The PDK used here is ASAP7 with modified .lib files: the timing, capacitance and power values were changed, while the .lef, .gds and wire RC files are unchanged. All results below are for the modified .lib, and differ from what the original PDK gives.

<file path="src/rtl/kbd_display_ctrl.sv">
// PS/2 scan-code sequencer: pops FIFO bytes, tracks the held key and press count.
// Define KBD_EXT_KEY_EN to make E0-prefixed keys distinct from their plain codes.
module kbd_display_ctrl #(
    parameter int BCD_COUNT = 1
) (
    input  logic       clk,
    input  logic       rst,
    input  logic       ready,
    input  logic [7:0] data,
    output logic       nextdata_n,
    output logic [7:0] scan_code,
    output logic       ext,
    output logic [7:0] count,
    output logic       key_active,
    output logic       blank
);

    typedef enum logic {IDLE, POP} state_t;

    state_t     state, state_nx;
    logic       brk_pend, brk_pend_nx;
    logic       ext_pend, ext_pend_nx;
    logic       nextdata_n_nx;
    logic [7:0] scan_code_nx;
    logic       ext_nx;
    logic [7:0] count_nx;
    logic [7:0] count_inc;
    logic       key_active_nx;
    logic       same_key;

    always_comb begin
        count_inc = count + 8'd1;
        if (BCD_COUNT != 0) begin
            if (count[3:0] == 4'd9) begin
                count_inc[3:0] = 4'd0;
                count_inc[7:4] = (count[7:4] == 4'd9) ? 4'd0 : count[7:4] + 4'd1;
            end else begin
                count_inc = {count[7:4], count[3:0] + 4'd1};
            end
        end
    end

    assign same_key = (ext_pend == ext) && (data == scan_code);

    always_comb begin
        state_nx      = state;
        nextdata_n_nx = 1'b1;
        brk_pend_nx   = brk_pend;
        ext_pend_nx   = ext_pend;
        scan_code_nx  = scan_code;
        ext_nx        = ext;
        count_nx      = count;
        key_active_nx = key_active;
        unique case (state)
            IDLE: begin
                if (ready) begin
                    state_nx      = POP;
                    nextdata_n_nx = 1'b0;
                    if (data == 8'hF0) begin
                        brk_pend_nx = 1'b1;
                    end else if (data == 8'hE0) begin
`ifdef KBD_EXT_KEY_EN
                        ext_pend_nx = 1'b1;
`else
                        ext_pend_nx = 1'b0;
`endif
                    end else begin
                        if (!brk_pend) begin
                            // A repeat of the held key is typematic, not a new press
                            if (!(key_active && same_key)) begin
                                scan_code_nx  = data;
                                ext_nx        = ext_pend;
                                key_active_nx = 1'b1;
                                count_nx      = count_inc;
                            end
                        end else if (same_key) begin
                            key_active_nx = 1'b0;
                        end
                        brk_pend_nx = 1'b0;
                        ext_pend_nx = 1'b0;
                    end
                end
            end
            POP: begin
                state_nx = IDLE;
            end
        endcase
    end

    always_ff @(posedge clk) begin
        if (rst) begin
            state      <= IDLE;
            nextdata_n <= 1'b1;
            brk_pend   <= 1'b0;
            ext_pend   <= 1'b0;
            scan_code  <= 8'h00;
            ext        <= 1'b0;
            count      <= 8'h00;
            key_active <= 1'b0;
            blank      <= 1'b1;
        end else begin
            state      <= state_nx;
            nextdata_n <= nextdata_n_nx;
            brk_pend   <= brk_pend_nx;
            ext_pend   <= ext_pend_nx;
            scan_code  <= scan_code_nx;
            ext        <= ext_nx;
            count      <= count_nx;
            key_active <= key_active_nx;
            blank      <= ~key_active_nx;
        end
    end

endmodule
</file>
<file path="config.mk">
export PLATFORM = asap7
export DESIGN_NAME = kbd_display_ctrl
export DESIGN_NICKNAME = d
export VERILOG_FILES = /design/src/rtl/kbd_display_ctrl.sv
export SDC_FILE = /design/constraint.sdc
export NUM_CORES = 1
export LEC_CHECK = 0
export BUFFER_PORTS_ARGS = -buffer_cell BUFx2_ASAP7_75t_R
export CAP_MARGIN = 30
export CORE_AREA = 3 3 9.3 9.5
export CORNER = TC
export DETAILED_ROUTE_END_ITERATION = 6
export DIE_AREA = 0 0 12.3 12.5
export PLACE_DENSITY_LB_ADDON = 0.08
export SLEW_MARGIN = 20
export SYNTH_ARGS = -nofsm -noshare
export SYNTH_HDL_FRONTEND = slang
export SYNTH_SLANG_ARGS = --single-unit
export TC_NLDM_LIB_FILES = /design/modified/asap7sc7p5t_AO_RVT_TT_nldm_211120.lib /design/modified/asap7sc7p5t_INVBUF_RVT_TT_nldm_220122.lib /design/modified/asap7sc7p5t_OA_RVT_TT_nldm_211120.lib /design/modified/asap7sc7p5t_SIMPLE_RVT_TT_nldm_211120.lib /design/modified/asap7sc7p5t_SEQ_RVT_TT_nldm_220123.lib
export TNS_END_PERCENT = 30
</file>
<file path="constraint.sdc">
# times in ps, capacitances in fF
create_clock -name clk -period 260 [get_ports clk]
set_clock_uncertainty 15 [all_clocks]
set_input_delay 13 -clock clk [delete_from_list [all_inputs] [get_ports clk]]
set_output_delay 13 -clock clk [all_outputs]
set_load 5 [all_outputs]
</file>
<file path="asap7_excerpts/config.mk">
# Excerpt of asap7/config.mk
# The design's config.mk overrides what is set with ?=.
export DONT_USE_CELLS          = *x1p*_ASAP7* *xp*_ASAP7*
export DONT_USE_CELLS          += SDF* ICG*
export PLACE_DENSITY ?= 0.60
export MIN_ROUTING_LAYER       ?= M2
export MIN_CLK_ROUTING_LAYER   ?= M4
export MAX_ROUTING_LAYER       ?= M7
</file>
<file path="asap7_excerpts/tech.lef">
# Excerpt of asap7/lef/asap7_tech_1x_201209.lef
LAYER M2
  TYPE ROUTING ;
  DIRECTION HORIZONTAL ;
  WIDTH 0.018 ;
  PITCH 0.045 0.036 ;
END M2
LAYER M3
  TYPE ROUTING ;
  DIRECTION VERTICAL ;
  PITCH 0.036 ;
  WIDTH 0.018 ;
END M3
LAYER M4
  TYPE ROUTING ;
  DIRECTION HORIZONTAL ;
  PITCH 0.048 ;
  WIDTH 0.024 ;
END M4
LAYER M5
  TYPE ROUTING ;
  DIRECTION VERTICAL ;
  PITCH 0.048 ;
  WIDTH 0.024 ;
END M5
LAYER M6
  TYPE ROUTING ;
  DIRECTION HORIZONTAL ;
  PITCH 0.064 ;
  WIDTH 0.032 ;
END M6
LAYER M7
  TYPE ROUTING ;
  DIRECTION VERTICAL ;
  PITCH 0.064 ;
  WIDTH 0.032 ;
  TYPE ROUTING ;
  DIRECTION VERTICAL ;
END M7
# Excerpt of asap7/lef/asap7sc7p5t_28_R_1x_220121a.lef
SITE asap7sc7p5t
  CLASS CORE ;
  SIZE 0.054 BY 0.270 ;
END asap7sc7p5t
</file>
<file path="asap7_excerpts/setRC.tcl">
# Excerpt of asap7/setRC.tcl
# Resistance in kohm and capacitance in fF, per um of wire. Final timing uses extracted values instead.
set_layer_rc -layer M2 -resistance 4.62311E-02 -capacitance 1.84542E-01
set_layer_rc -layer M3 -resistance 3.63251E-02 -capacitance 1.53955E-01
set_layer_rc -layer M4 -resistance 2.03083E-02 -capacitance 1.89434E-01
set_layer_rc -layer M5 -resistance 1.93005E-02 -capacitance 1.71593E-01
set_layer_rc -layer M6 -resistance 1.18619E-02 -capacitance 1.76146E-01
set_layer_rc -layer M7 -resistance 1.25311E-02 -capacitance 1.47030E-01
set_wire_rc -signal -resistance 3.23151E-02 -capacitance 1.73323E-01
set_wire_rc -clock -resistance 5.13971E-02 -capacitance 1.44549E-01
</file>
<file path="asap7_excerpts/modified/cells.lib">
/* modified .lib: these are not the original PDK's values */
/* Excerpt of the modified library that the flow read. It holds, for a selection of cell families,
   the type with the most instances after synthesis (run 1). It also covers part of the worst setup
   path after synthesis (run 1). Some of that path's arcs have their delay table, with only the
   index points near the path's slews and loads. Where several tables fit an arc's edges, the
   slowest sets its delay; tables that set no delay on this path are left out. Further tables are
   examples, with their first few index points only. All files have the units and conditions of the
   first. Everything else is left out. */
/* /design/modified/asap7sc7p5t_AO_RVT_TT_nldm_211120.lib (modified) */
library (asap7sc7p5t_AO_RVT_TT_nldm_211120) {
  delay_model : table_lookup;
  capacitive_load_unit (1,ff);
  leakage_power_unit : "1pW";
  time_unit : "1ps";
  voltage_unit : "1V";
  nom_voltage : 0.7;
  lu_table_template (delay_template_7x7_x1) {
    variable_1 : input_net_transition;
    variable_2 : total_output_net_capacitance;
  }
  cell (AO21x1_ASAP7_75t_R) {
    area : 0.08748;
    leakage_power () {
      value : 89.7864;
    }
    pin (Y) {
      direction : output;
      function : "(A1 * A2) + (B)";
      max_capacitance : 46.08;
      timing () {
        related_pin : "A1";
        timing_sense : positive_unate;
        timing_type : combinational;
        cell_rise (delay_template_7x7_x1) {
          index_1 ("5, 10, 20");
          index_2 ("0.72, 1.44");
          values ( \
            "17.1651, 20.5341", \
            "18.3056, 21.6731", \
            "20.4007, 23.7717" \
          );
        }
      }
    }
    pin (A1) {
      direction : input;
      capacitance : 0.45038;
    }
    pin (A2) {
      direction : input;
      capacitance : 0.461716;
    }
    pin (B) {
      direction : input;
      capacitance : 0.462297;
    }
  }
}
/* /design/modified/asap7sc7p5t_INVBUF_RVT_TT_nldm_220122.lib (modified) */
library (asap7sc7p5t_INVBUF_RVT_TT_nldm_211120) {
  lu_table_template (delay_template_7x7_x1) {
    variable_1 : input_net_transition;
    variable_2 : total_output_net_capacitance;
  }
  cell (BUFx3_ASAP7_75t_R) {
    area : 0.08748;
    leakage_power () {
      value : 83.9008;
    }
    pin (Y) {
      direction : output;
      function : "A";
      max_capacitance : 92.16;
      timing () {
        related_pin : "A";
        timing_sense : positive_unate;
        timing_type : combinational;
        cell_rise (delay_template_7x7_x1) {
          index_1 ("5, 10, 20");
          index_2 ("1.44, 2.88, 5.76");
          values ( \
            "12.5754, 14.5493, 18.0107", \
            "14.0286, 15.9925, 19.4519", \
            "16.7274, 18.6719, 22.108" \
          );
        }
      }
    }
    pin (A) {
      direction : input;
      capacitance : 0.535152;
    }
  }
  cell (INVx1_ASAP7_75t_R) {
    area : 0.04374;
    leakage_power () {
      value : 30.6953;
    }
    pin (Y) {
      direction : output;
      function : "!A";
      max_capacitance : 46.08;
      timing () {
        related_pin : "A";
        timing_sense : negative_unate;
        timing_type : combinational;
        cell_fall (delay_template_7x7_x1) {
          index_1 ("10, 20, 40");
          index_2 ("2.88, 5.76, 11.52");
          values ( \
            "15.1335, 24.6322, 43.6162", \
            "18.7697, 28.2509, 47.327", \
            "25.0749, 35.75, 54.7281" \
          );
        }
      }
    }
    pin (A) {
      direction : input;
      capacitance : 0.657124;
    }
  }
}
/* /design/modified/asap7sc7p5t_OA_RVT_TT_nldm_211120.lib (modified) */
library (asap7sc7p5t_OA_RVT_TT_nldm_211120) {
  lu_table_template (delay_template_7x7_x1) {
    variable_1 : input_net_transition;
    variable_2 : total_output_net_capacitance;
  }
  power_lut_template (power_template_7x7_x1) {
    variable_1 : input_transition_time;
    variable_2 : total_output_net_capacitance;
  }
  cell (OA211x2_ASAP7_75t_R) {
    area : 0.11664;
    leakage_power () {
      value : 98.2365;
    }
    pin (Y) {
      direction : output;
      function : "(A1 * B * C) + (A2 * B * C)";
      max_capacitance : 92.16;
      internal_power () {
        related_pin : "C";
        when : "(!A1 * A2 * B)";
        rise_power (power_template_7x7_x1) {
          index_1 ("5, 10");
          index_2 ("1.44, 2.88, 5.76");
          values ( \
            "0.136838, 0.141333, 0.147076", \
            "0.135405, 0.140001, 0.146138" \
          );
        }
      }
    }
    pin (A1) {
      direction : input;
      capacitance : 0.434402;
    }
    pin (A2) {
      direction : input;
      capacitance : 0.460048;
    }
    pin (B) {
      direction : input;
      capacitance : 0.350493;
    }
    pin (C) {
      direction : input;
      capacitance : 0.359964;
    }
  }
  cell (OAI21x1_ASAP7_75t_R) {
    area : 0.11664;
    pin (Y) {
      direction : output;
      function : "(!A1 * !A2) + (!B)";
      max_capacitance : 46.08;
      timing () {
        related_pin : "B";
        timing_sense : negative_unate;
        timing_type : combinational;
        when : "(!A1 * A2)";
        cell_rise (delay_template_7x7_x1) {
          index_1 ("5, 10, 20");
          index_2 ("0.72, 1.44");
          values ( \
            "4.76579, 5.97913", \
            "6.15805, 7.47255", \
            "8.14892, 9.94397" \
          );
        }
      }
    }
    pin (A1) {
      direction : input;
      capacitance : 0.990036;
    }
    pin (A2) {
      direction : input;
      capacitance : 0.847722;
    }
    pin (B) {
      direction : input;
      capacitance : 1.11311;
    }
  }
}
/* /design/modified/asap7sc7p5t_SIMPLE_RVT_TT_nldm_211120.lib (modified) */
library (asap7sc7p5t_SIMPLE_RVT_TT_nldm_211120) {
  lu_table_template (delay_template_7x7_x1) {
    variable_1 : input_net_transition;
    variable_2 : total_output_net_capacitance;
  }
  power_lut_template (power_template_7x7_x1) {
    variable_1 : input_transition_time;
    variable_2 : total_output_net_capacitance;
  }
  cell (AND3x1_ASAP7_75t_R) {
    area : 0.08748;
    leakage_power () {
      value : 37.2812;
    }
    pin (Y) {
      direction : output;
      function : "(A * B * C)";
      max_capacitance : 46.08;
      timing () {
        related_pin : "A";
        timing_sense : positive_unate;
        timing_type : combinational;
        cell_rise (delay_template_7x7_x1) {
          index_1 ("5, 10, 20");
          index_2 ("0.72, 1.44");
          values ( \
            "13.58, 15.9251", \
            "14.3834, 16.7578", \
            "16.1604, 18.4665" \
          );
        }
      }
    }
    pin (A) {
      direction : input;
      capacitance : 0.583857;
    }
    pin (B) {
      direction : input;
      capacitance : 0.547485;
    }
    pin (C) {
      direction : input;
      capacitance : 0.546767;
    }
  }
  cell (NAND2x1_ASAP7_75t_R) {
    area : 0.08748;
    leakage_power () {
      value : 37.4066;
    }
    pin (Y) {
      direction : output;
      function : "(!A) + (!B)";
      max_capacitance : 46.08;
      timing () {
        related_pin : "A";
        timing_sense : negative_unate;
        timing_type : combinational;
        cell_rise (delay_template_7x7_x1) {
          index_1 ("5, 10");
          index_2 ("0.72, 1.44, 2.88");
          values ( \
            "11.4148, 14.6754, 21.0351", \
            "13.3018, 16.6694, 23.0078" \
          );
        }
      }
    }
    pin (A) {
      direction : input;
      capacitance : 1.11891;
    }
    pin (B) {
      direction : input;
      capacitance : 1.11907;
    }
  }
  cell (NOR2x1_ASAP7_75t_R) {
    area : 0.08748;
    leakage_power () {
      value : 28.722;
    }
    pin (Y) {
      direction : output;
      function : "(!A * !B)";
      max_capacitance : 46.08;
      timing () {
        related_pin : "A";
        timing_sense : negative_unate;
        timing_type : combinational;
        cell_rise (delay_template_7x7_x1) {
          index_1 ("5, 10");
          index_2 ("0.72, 1.44");
          values ( \
            "10.1608, 13.2324", \
            "11.8069, 14.9027" \
          );
        }
      }
    }
    pin (A) {
      direction : input;
      capacitance : 1.00136;
    }
    pin (B) {
      direction : input;
      capacitance : 1.01718;
    }
  }
  cell (OR2x2_ASAP7_75t_R) {
    area : 0.08748;
    pin (Y) {
      direction : output;
      function : "(A) + (B)";
      max_capacitance : 92.16;
      timing () {
        related_pin : "B";
        timing_sense : positive_unate;
        timing_type : combinational;
        cell_fall (delay_template_7x7_x1) {
          index_1 ("10, 20");
          index_2 ("1.44, 2.88");
          values ( \
            "20.9659, 23.9446", \
            "23.7699, 26.7491" \
          );
        }
      }
    }
    pin (A) {
      direction : input;
      capacitance : 0.445911;
    }
    pin (B) {
      direction : input;
      capacitance : 0.458272;
    }
  }
  cell (OR2x4_ASAP7_75t_R) {
    area : 0.11664;
    leakage_power () {
      value : 106.962;
    }
    pin (Y) {
      direction : output;
      function : "(A) + (B)";
      max_capacitance : 184.32;
    }
    pin (A) {
      direction : input;
      capacitance : 0.444771;
    }
    pin (B) {
      direction : input;
      capacitance : 0.457559;
    }
  }
  cell (OR4x2_ASAP7_75t_R) {
    area : 0.11664;
    pin (Y) {
      direction : output;
      function : "(A) + (B) + (C) + (D)";
      max_capacitance : 92.16;
      timing () {
        related_pin : "D";
        timing_sense : positive_unate;
        timing_type : combinational;
        cell_fall (delay_template_7x7_x1) {
          index_1 ("20, 40, 80");
          index_2 ("1.44, 2.88");
          values ( \
            "42.0612, 46.152", \
            "44.9866, 49.088", \
            "49.8513, 54.0303" \
          );
        }
      }
    }
    pin (A) {
      direction : input;
      capacitance : 0.522942;
    }
    pin (B) {
      direction : input;
      capacitance : 0.485388;
    }
    pin (C) {
      direction : input;
      capacitance : 0.482525;
    }
    pin (D) {
      direction : input;
      capacitance : 0.497849;
    }
  }
  cell (OR5x1_ASAP7_75t_R) {
    area : 0.11664;
    pin (Y) {
      direction : output;
      function : "(A) + (B) + (C) + (D) + (E)";
      max_capacitance : 46.08;
      timing () {
        related_pin : "E";
        timing_sense : positive_unate;
        timing_type : combinational;
        cell_fall (delay_template_7x7_x1) {
          index_1 ("10, 20");
          index_2 ("0.72, 1.44, 2.88");
          values ( \
            "40.4812, 44.4144, 50.7531", \
            "42.1209, 46.0586, 52.3921" \
          );
        }
      }
    }
    pin (A) {
      direction : input;
      capacitance : 0.454662;
    }
    pin (B) {
      direction : input;
      capacitance : 0.413307;
    }
    pin (C) {
      direction : input;
      capacitance : 0.411845;
    }
    pin (D) {
      direction : input;
      capacitance : 0.4124;
    }
    pin (E) {
      direction : input;
      capacitance : 0.445231;
    }
  }
  cell (TIELOx1_ASAP7_75t_R) {
    area : 0.04374;
    leakage_power () {
      value : 1.24169;
    }
    pin (L) {
      direction : output;
      function : "0";
    }
  }
  cell (XNOR2x2_ASAP7_75t_R) {
    area : 0.16038;
    leakage_power () {
      value : 111.172;
    }
    pin (Y) {
      direction : output;
      function : "(A * B) + (!A * !B)";
      max_capacitance : 92.16;
      timing () {
        related_pin : "A";
        timing_sense : positive_unate;
        timing_type : combinational;
        when : "B";
        cell_rise (delay_template_7x7_x1) {
          index_1 ("5, 10");
          index_2 ("1.44, 2.88");
          values ( \
            "21.6738, 25.3315", \
            "22.8165, 26.4738" \
          );
        }
      }
      internal_power () {
        related_pin : "B";
        when : "!A";
        rise_power (power_template_7x7_x1) {
          index_1 ("5, 10, 20");
          index_2 ("1.44, 2.88");
          values ( \
            "0.323196, 0.328369", \
            "0.320583, 0.325542", \
            "0.316735, 0.321694" \
          );
        }
      }
    }
    pin (A) {
      direction : input;
      capacitance : 0.865663;
    }
    pin (B) {
      direction : input;
      capacitance : 0.83691;
    }
  }
}
/* /design/modified/asap7sc7p5t_SEQ_RVT_TT_nldm_220123.lib (modified) */
library (asap7sc7p5t_SEQ_RVT_TT_nldm_220123) {
  lu_table_template (delay_template_7x7) {
    variable_1 : input_net_transition;
    variable_2 : total_output_net_capacitance;
  }
  power_lut_template (passive_power_template_7x1) {
    variable_1 : input_transition_time;
  }
  cell (DFFHQNx1_ASAP7_75t_R) {
    area : 0.2916;
    leakage_power () {
      value : 85.0027;
    }
    pin (QN) {
      direction : output;
      function : "IQN";
      max_capacitance : 46.08;
      timing () {
        related_pin : "CLK";
        timing_sense : non_unate;
        timing_type : rising_edge;
        cell_rise (delay_template_7x7) {
          index_1 ("5, 10");
          index_2 ("2.88, 5.76, 11.52");
          values ( \
            "49.5468, 60.5921, 80.2089", \
            "50.9851, 62.0289, 81.6458" \
          );
        }
      }
    }
    pin (CLK) {
      direction : input;
      capacitance : 0.465241;
      internal_power () {
        when : "(!D * !QN)";
        fall_power (passive_power_template_7x1) {
          index_1 ("5, 10, 20");
          values ( \
            "0.522192, 0.519069, 0.5137" \
          );
        }
      }
    }
    pin (D) {
      direction : input;
      capacitance : 0.547646;
    }
    ff (IQN,IQNN) {
      clocked_on : "CLK";
      next_state : "!D";
    }
  }
}
</file>
Results with the modified .lib:
# Use of the excerpt's cells after synthesis (run 1)

Instances and area:

| library cell                  | number | area of all instances (um2) |
|---|---|---|
| INVx1                         | 22     | 0.962 |
| DFFHQNx1                      | 21     | 6.124 |
| OA211x2                       | 10     | 1.166 |
| XNOR2x2                       | 9      | 1.443 |
| OR2x4                         | 6      | 0.700 |
| BUFx3                         | 6      | 0.525 |
| AND3x1                        | 5      | 0.437 |
| OR2x2                         | 5      | 0.437 |
| OAI21x1                       | 4      | 0.467 |
| NAND2x1                       | 4      | 0.350 |
| AO21x1                        | 3      | 0.262 |
| NOR2x1                        | 2      | 0.175 |
| OR4x2                         | 1      | 0.117 |
| OR5x1                         | 1      | 0.117 |
| TIELOx1                       | 1      | 0.044 |
| types not in the excerpt (14) | 45     | 5.672 |
| total                         | 145    | 18.998 |

# Slew, load and delay along the worst setup path after synthesis (run 1)

OpenSTA, ideal clock, no wires.

Kind: register to register
Launch clock arrival: 0.0 ps

Arc by arc:

| library cell | arc     | edges      | slew at the input (ps) | load capacitance (fF) | arc delay (ps) |
|---|---|---|---|---|---|
| DFFHQNx1     | CLK->QN | rise->rise | 0.0                    | 3.23                  | 49.4 |
| INVx1        | A->Y    | rise->fall | 33.2                   | 6.44                  | 35.4 |
| OR4x2        | D->Y    | fall->fall | 48.6                   | 2.32                  | 48.5 |
| OR2x2        | B->Y    | fall->fall | 18.1                   | 1.95                  | 24.3 |
| OR5x1        | E->Y    | fall->fall | 11.5                   | 1.11                  | 42.9 |
| OAI21x1      | B->Y    | fall->rise | 17.0                   | 0.55                  | 7.2 |

Arrival: 207.7 ps
Required time: 228.3 ps
Setup slack: 20.6 ps

Results with the modified .lib:
==> results of run 1 <==
-- power by group --
part / switching, mW / internal, mW / leakage (nW)
Clock: 0.0283 / 0.0143 / 0.133
Combinational: 0.0293 / 0.0231 / 6.69
Sequential: 0.00539 / 0.0928 / 1.74
-- path summary, 6_finish.rpt --
| path | to | slack [ps] | depth (start not counted) |
|---|---|---|---|
| max | scan_code[2]$_SDFFE_PP0P_ | 25 | 5 |
| min | brk_pend$_SDFFE_PP0P_ | 6 | 4 |
| max reg2reg | scan_code[2]$_SDFFE_PP0P_ | 25 | 5 |
| min reg2reg | count[2]$_SDFFE_PP0P_ | 41 | 2 |
-- state kept, by name, indices dropped and copies added, names as in the netlist --
signal / count
blank: 1
brk_pend: 1
count: 8
key_active: 1
nextdata_n: 1
scan_code: 8
state: 1
-- through the flow --
| stage | std cells | total power [mW] | setup slack (ps) | util |
|---|---|---|---|---|
| 2_1_floorplan | 145 | 0.146 | 20.6 | - |
| 3_3_place_gp | 206 | 0.154 | 26.3 | 0.541 |
| 3_5_place_dp | 206 | 0.154 | 25.1 | 0.541 |
| 4_1_cts | 216 | 0.196 | 24.2 | 0.561 |
| 5_1_grt | 216 | 0.201 | 16.3 | 0.561 |
| 6_report | 216 | 0.193 | 25.1 | 0.561 |
-- worst max-delay path, stage by stage (launching register included) --
cell	delay (ps)
DFFHQNx1	54
XOR2x2	37
AND4x1	22
AO31x2	42
OR2x4	32
OA211x2	21
-- cell usage in the layout (no fill, tap or decap), drive strengths merged, types with 2 or more instances in the layout --
cell	synthesis	routed
BUF	14	39
INV	22	22
DFFHQN	21	21
OR2	11	11
OA211	10	10
XNOR2	9	9
XOR2	8	8
OA21	7	7
OR3	6	6
AND3	5	5
OAI21	4	4
NAND2	4	4
OR4	4	4
AO21	3	3
OA31	3	3
AND4	2	2
AOI21	2	2
NOR2	2	2
AND5	2	2
-- repair_timing --
| action | CTS | global route |
|---|---|---|
| hold buffers | 6 | 0 |
| endpoints found under the setup margin | 0 | 0 |
| endpoints found under the hold margin | 7 | 0 |
-- cell families after synthesis --
kind of cell,share of synthesized area
xor+xnor,0.144
simple gates,0.211
other cells,0.00230
compound gates,0.196
flops,0.322
buf+inv,0.124
-- area by class of cell --
| type | count | area (sq um) |
|---|---|---|
| Clock buffer | 4 | 0.321 |
| Fill cell | 246 | 17.1 |
| Inverter | 22 | 0.962 |
| Tie cell | 1 | 0.0437 |
| Multi-Input combinational cell | 87 | 10.5 |
| Tap cell | 46 | 1.34 |
| Timing Repair Buffer | 35 | 2.55 |
| Sequential cell | 21 | 6.12 |
-- per-layer routing --
layer	wire length, um	vias up	global-route usage
M4	41	23	0.0177
M3	180	61	0.0606
M7	0	-	0
M6	0	0	0
M1	-	524	-
M5	34	0	0.0175
M2	128	648	0.0548
==> impl_metrics.toml, run 1 <==
[run_status]
status = "finished, final reports clean"

[critical_path]
critPathCaptureType = "flip-flop"
r2r-start = "scan_code[4]$_SDFFE_PP0P_"
cp_data_required_time_ps = 273
worstPathArrival_ps = 248
start_kind = "flip-flop"
startpoint = "scan_code[4]$_SDFFE_PP0P_"
cp_max_fo = 16
path_class = "flip-flop to flip-flop"

[logic_synthesis]
asyncSetResetFlopFracSynth = 0
syn_area_per_cell_sq_um = 0.131
synth-seq-cells = 21
synth_most_common_cell = "INVx1"
synthTopCellsByArea = "DFFHQNx1 32%, XNOR2x2 7.6%, XOR2x2 6.8%"
yosys-top-cells-count = "22 x INVx1, 21 x DFFHQNx1, 10 x OA211x2, 9 x XNOR2x2, 8 x XOR2x2"
synth.distinct_cells = 29
syn_area_sq_um = 19.0
yosys_most_used_dff = "DFFHQNx1"
synth.net_count = 156
ys_seq_area_frac = 0.322
yosysTopAreaCellShare = 0.322
syn-instance-count = 145
synth_warnings = 1
synth_top_cell_by_area = "DFFHQNx1"

[floorplan]
fp.dieW_um = 12.3
die_area_sq_um = 154
rows = 23
start_util = 0.488
io_pins = 31
fp.coreArea_sq_um = 38.9
die_y_um = 12.5

[cells_and_area]
final_cell_area_sq_um = 21.8
drive_gt1_frac = 0.529
nNetsFinal = 182
syn2layout_area_growth_pct = 14.8
antenna_cells = 0

[sta]
fmax_ghz = 4.26
setup_viol = 0
hold_viol = 0
setup_tns_ps = 0
maxSlewViolCount = 0
grt_setup_unrepaired = "no"
worst_slew_pin_slew_ps = 81.5
finalCritPeriodShare = 0.903
finalCriticalPeriod_ps = 235
relSlewSlack = 0.745
hold_slack_ps = 5.62

[pwr]
p_per_area_mw_per_mm2 = 8860
leakagePower_nw = 8.56
irDropWorstVdd_uv = 2660

[routing]
wl_um = 384
via_per_inst = 5.81
dr.pass1.iters = 2
wl_per_cell_um = 1.78
drt_iter0_drc = 23
num_vias = 1256
antenna_left = 0
drc_errors = 0

[clock_tree]
h-tree-depth = 1
cts_tree = "done"
ctsRootBufferMaster = "BUFx2"
clock_latency_ps = 38
clock_sinks = 21
cts_buffers = 3
clock_path_buffers = 2
cts_resized = 0
postCtsSetupBuffers = 0
clk_pin_slew_ps = 30

[global_route]
grt_pass1_wl_um = 593
grt-ovfl-total = 0
grt_max_degree = 17
grt_pass1_vias = 1201
grt_usage = 0.0307

[job]
max-cap-violations = 0

[min_path]
holdCritStartpoint = "ready"
holdCritPathClass = "primary input to flip-flop"

[placed_design]
routabilityCongestion = 0.471
dp_hpwl_um = 313
io_buffers = 29
placed_area_sq_um = 21.1
Note: power is estimated with default switching activity, not from simulation.
==> inputs of run 2 (changes only) <==
--- a/config.mk
+++ b/config.mk
@@ -7,10 +7,11 @@
 export LEC_CHECK = 0
 export BUFFER_PORTS_ARGS = -buffer_cell BUFx2_ASAP7_75t_R
 export CAP_MARGIN = 30
-export CORE_AREA = 3 3 9.3 9.5
+export CORE_AREA = 3 3 10 10.2
 export CORNER = TC
+export CTS_BUF_LIST = BUFx16f_ASAP7_75t_R
 export DETAILED_ROUTE_END_ITERATION = 6
-export DIE_AREA = 0 0 12.3 12.5
+export DIE_AREA = 0 0 13 13.2
 export PLACE_DENSITY_LB_ADDON = 0.08
 export SLEW_MARGIN = 20
 export SYNTH_ARGS = -nofsm -noshare
Results with the modified .lib:
==> impl_metrics.toml, run 2 (same netlist as run 1, synthesis figures left out) <==
[placed_design]
io_buffers = 29
routabilityCongestion = 0.511
dp_hpwl_um = 313
placed_cells = 210

[sta]
relSlewSlack = 0.751
finalCriticalPeriod_ps = 233
finalCritPeriodShare = 0.897
grt_setup_unrepaired = "no"
hold_viol = 0
fmax_ghz = 4.29
setup_viol = 0
maxSlewViolCount = 0
setup_tns_ps = 0
worst_slew_pin_slew_ps = 79.8

[pwr]
sw_frac_of_total = 0.281
leakagePower_nw = 8.96
switching_power_mw = 0.0699
clkPwrFrac = 0.390
p_comb_frac = 0.207
irDropWorstVdd_uv = 4770
p_per_area_mw_per_mm2 = 11100
sequentialPowerShare = 0.403
intPower_mw = 0.179

[floorplan]
rows = 25
io_pins = 31
die_area_sq_um = 172
die_y_um = 13.2
fp.dieW_um = 13
start_util = 0.404
fp.coreArea_sq_um = 47.0

[clock_tree]
cts_tree = "done"
ctsRootBufferMaster = "BUFx16f"
h-tree-depth = 1
cts_buffers = 3
clk_pin_slew_ps = 9
clock_path_buffers = 2
clock_sinks = 21
clock_latency_ps = 29

[global_route]
grt_max_degree = 17
grt_usage = 0.0275
grt_pass1_wl_um = 601
grt-ovfl-total = 0
grt_pass1_vias = 1192

[cells_and_area]
final_common_cell = "BUFx2"
final_cells = 216
drive_gt1_frac = 0.512
top_regs = "count x8, scan_code x8"
final_cell_mix = "31 x BUFx2, 23 x INVx1, 21 x DFFHQNx1"
antenna_cells = 0
nNetsFinal = 178
syn2layout_area_growth_pct = 17.5

[routing]
num_vias = 1218
drc_errors = 0
wl_per_cell_um = 1.79
antenna_left = 0
dr_wl_m3_um = 164
drt_iter0_drc = 22
dr.pass1.iters = 3
dr_wl_m4_um = 44
wl_m2_um = 152
via_per_inst = 5.64
wl_um = 387

[min_path]
holdCritPathClass = "primary input to flip-flop"

[critical_path]
worstPathArrival_ps = 237
path_class = "flip-flop to flip-flop"
cp_max_fo = 16
cp_data_required_time_ps = 264
critPathCaptureType = "flip-flop"
start_kind = "flip-flop"

[job]
max-cap-violations = 0

[run_status]
status = "finished, final reports clean"
run 2: cell count changes in the layout (fill, tap and decap cells not counted), sizes merged:
| cell | delta |
|---|---|
| BUF | -5 |
| INV | +1 |
run 2: final timing paths:
kind | slack (ps) | cells after the start | to | start
hold / removal | 2 | 3 | count[1]$_SDFFE_PP0P_ | rst
setup reg to reg | 27 | 5 | scan_code[2]$_SDFFE_PP0P_ | scan_code[2]$_SDFFE_PP0P_
setup / recovery | 27 | 5 | scan_code[2]$_SDFFE_PP0P_ | scan_code[2]$_SDFFE_PP0P_
hold reg to reg | 43 | 2 | count[2]$_SDFFE_PP0P_ | count[2]$_SDFFE_PP0P_
run 2: metrics by stage:
stage	power [mW]	util	cell area, sq um	worst slack, ps	hold slack [ps]
after floorplan	0.146	-	19.0	20.6	10.5
after global placement	0.154	0.450	21.2	25.1	21.9
after detailed placement	0.154	0.450	21.2	23.7	21.8
after CTS	0.251	0.475	22.3	26.4	1.87
after global routing	0.256	0.475	22.3	18.7	3.21
final	0.249	0.475	22.3	26.8	1.86
run 2: worst max-delay path: stages (launching register included):
cell and delay (ps):
DFFHQNx1 49, XOR2x2 37, AND4x1 23, AO31x2 43
OR2x4 33, OA211x2 21
run 2: power groups by stage:
stage	registers, mW	logic (mW)	clock network, mW
2_1_floorplan	0.101	0.0450	0
3_3_place_gp	0.102	0.0520	0
3_5_place_dp	0.102	0.0520	0
4_1_cts	0.100	0.0526	0.0980
5_1_grt	0.101	0.0547	0.101
6_report	0.100	0.0515	0.0970
run 2: cell type report:
cell class | instances | area (sq um)
flip-flops and latches | 21 | 6.12
well taps | 50 | 1.46
tie cells | 1 | 0.0437
inverters | 22 | 0.962
multi-input cells | 87 | 10.5
fillers | 242 | 24.7
clock inverters | 1 | 0.0437
clock buffers | 3 | 0.962
repair buffers | 31 | 2.26
run 2: repair_timing:
item,4_1_cts,5_1_grt
setup endpoints to repair,0,0
gates resized for setup,0,0
setup buffers,0,0
hold buffers,2,0
hold endpoints to repair,4,0
run 2: routing by layer:
metal	global-route usage	vias to the layer above	part of all wire
M3	0.0480	49	0.42
M6	0	0	0
M5	0.0125	0	0.065
M4	0.0197	21	0.11
M1	-	516	-
M2	0.0556	632	0.39
M7	0	-	0
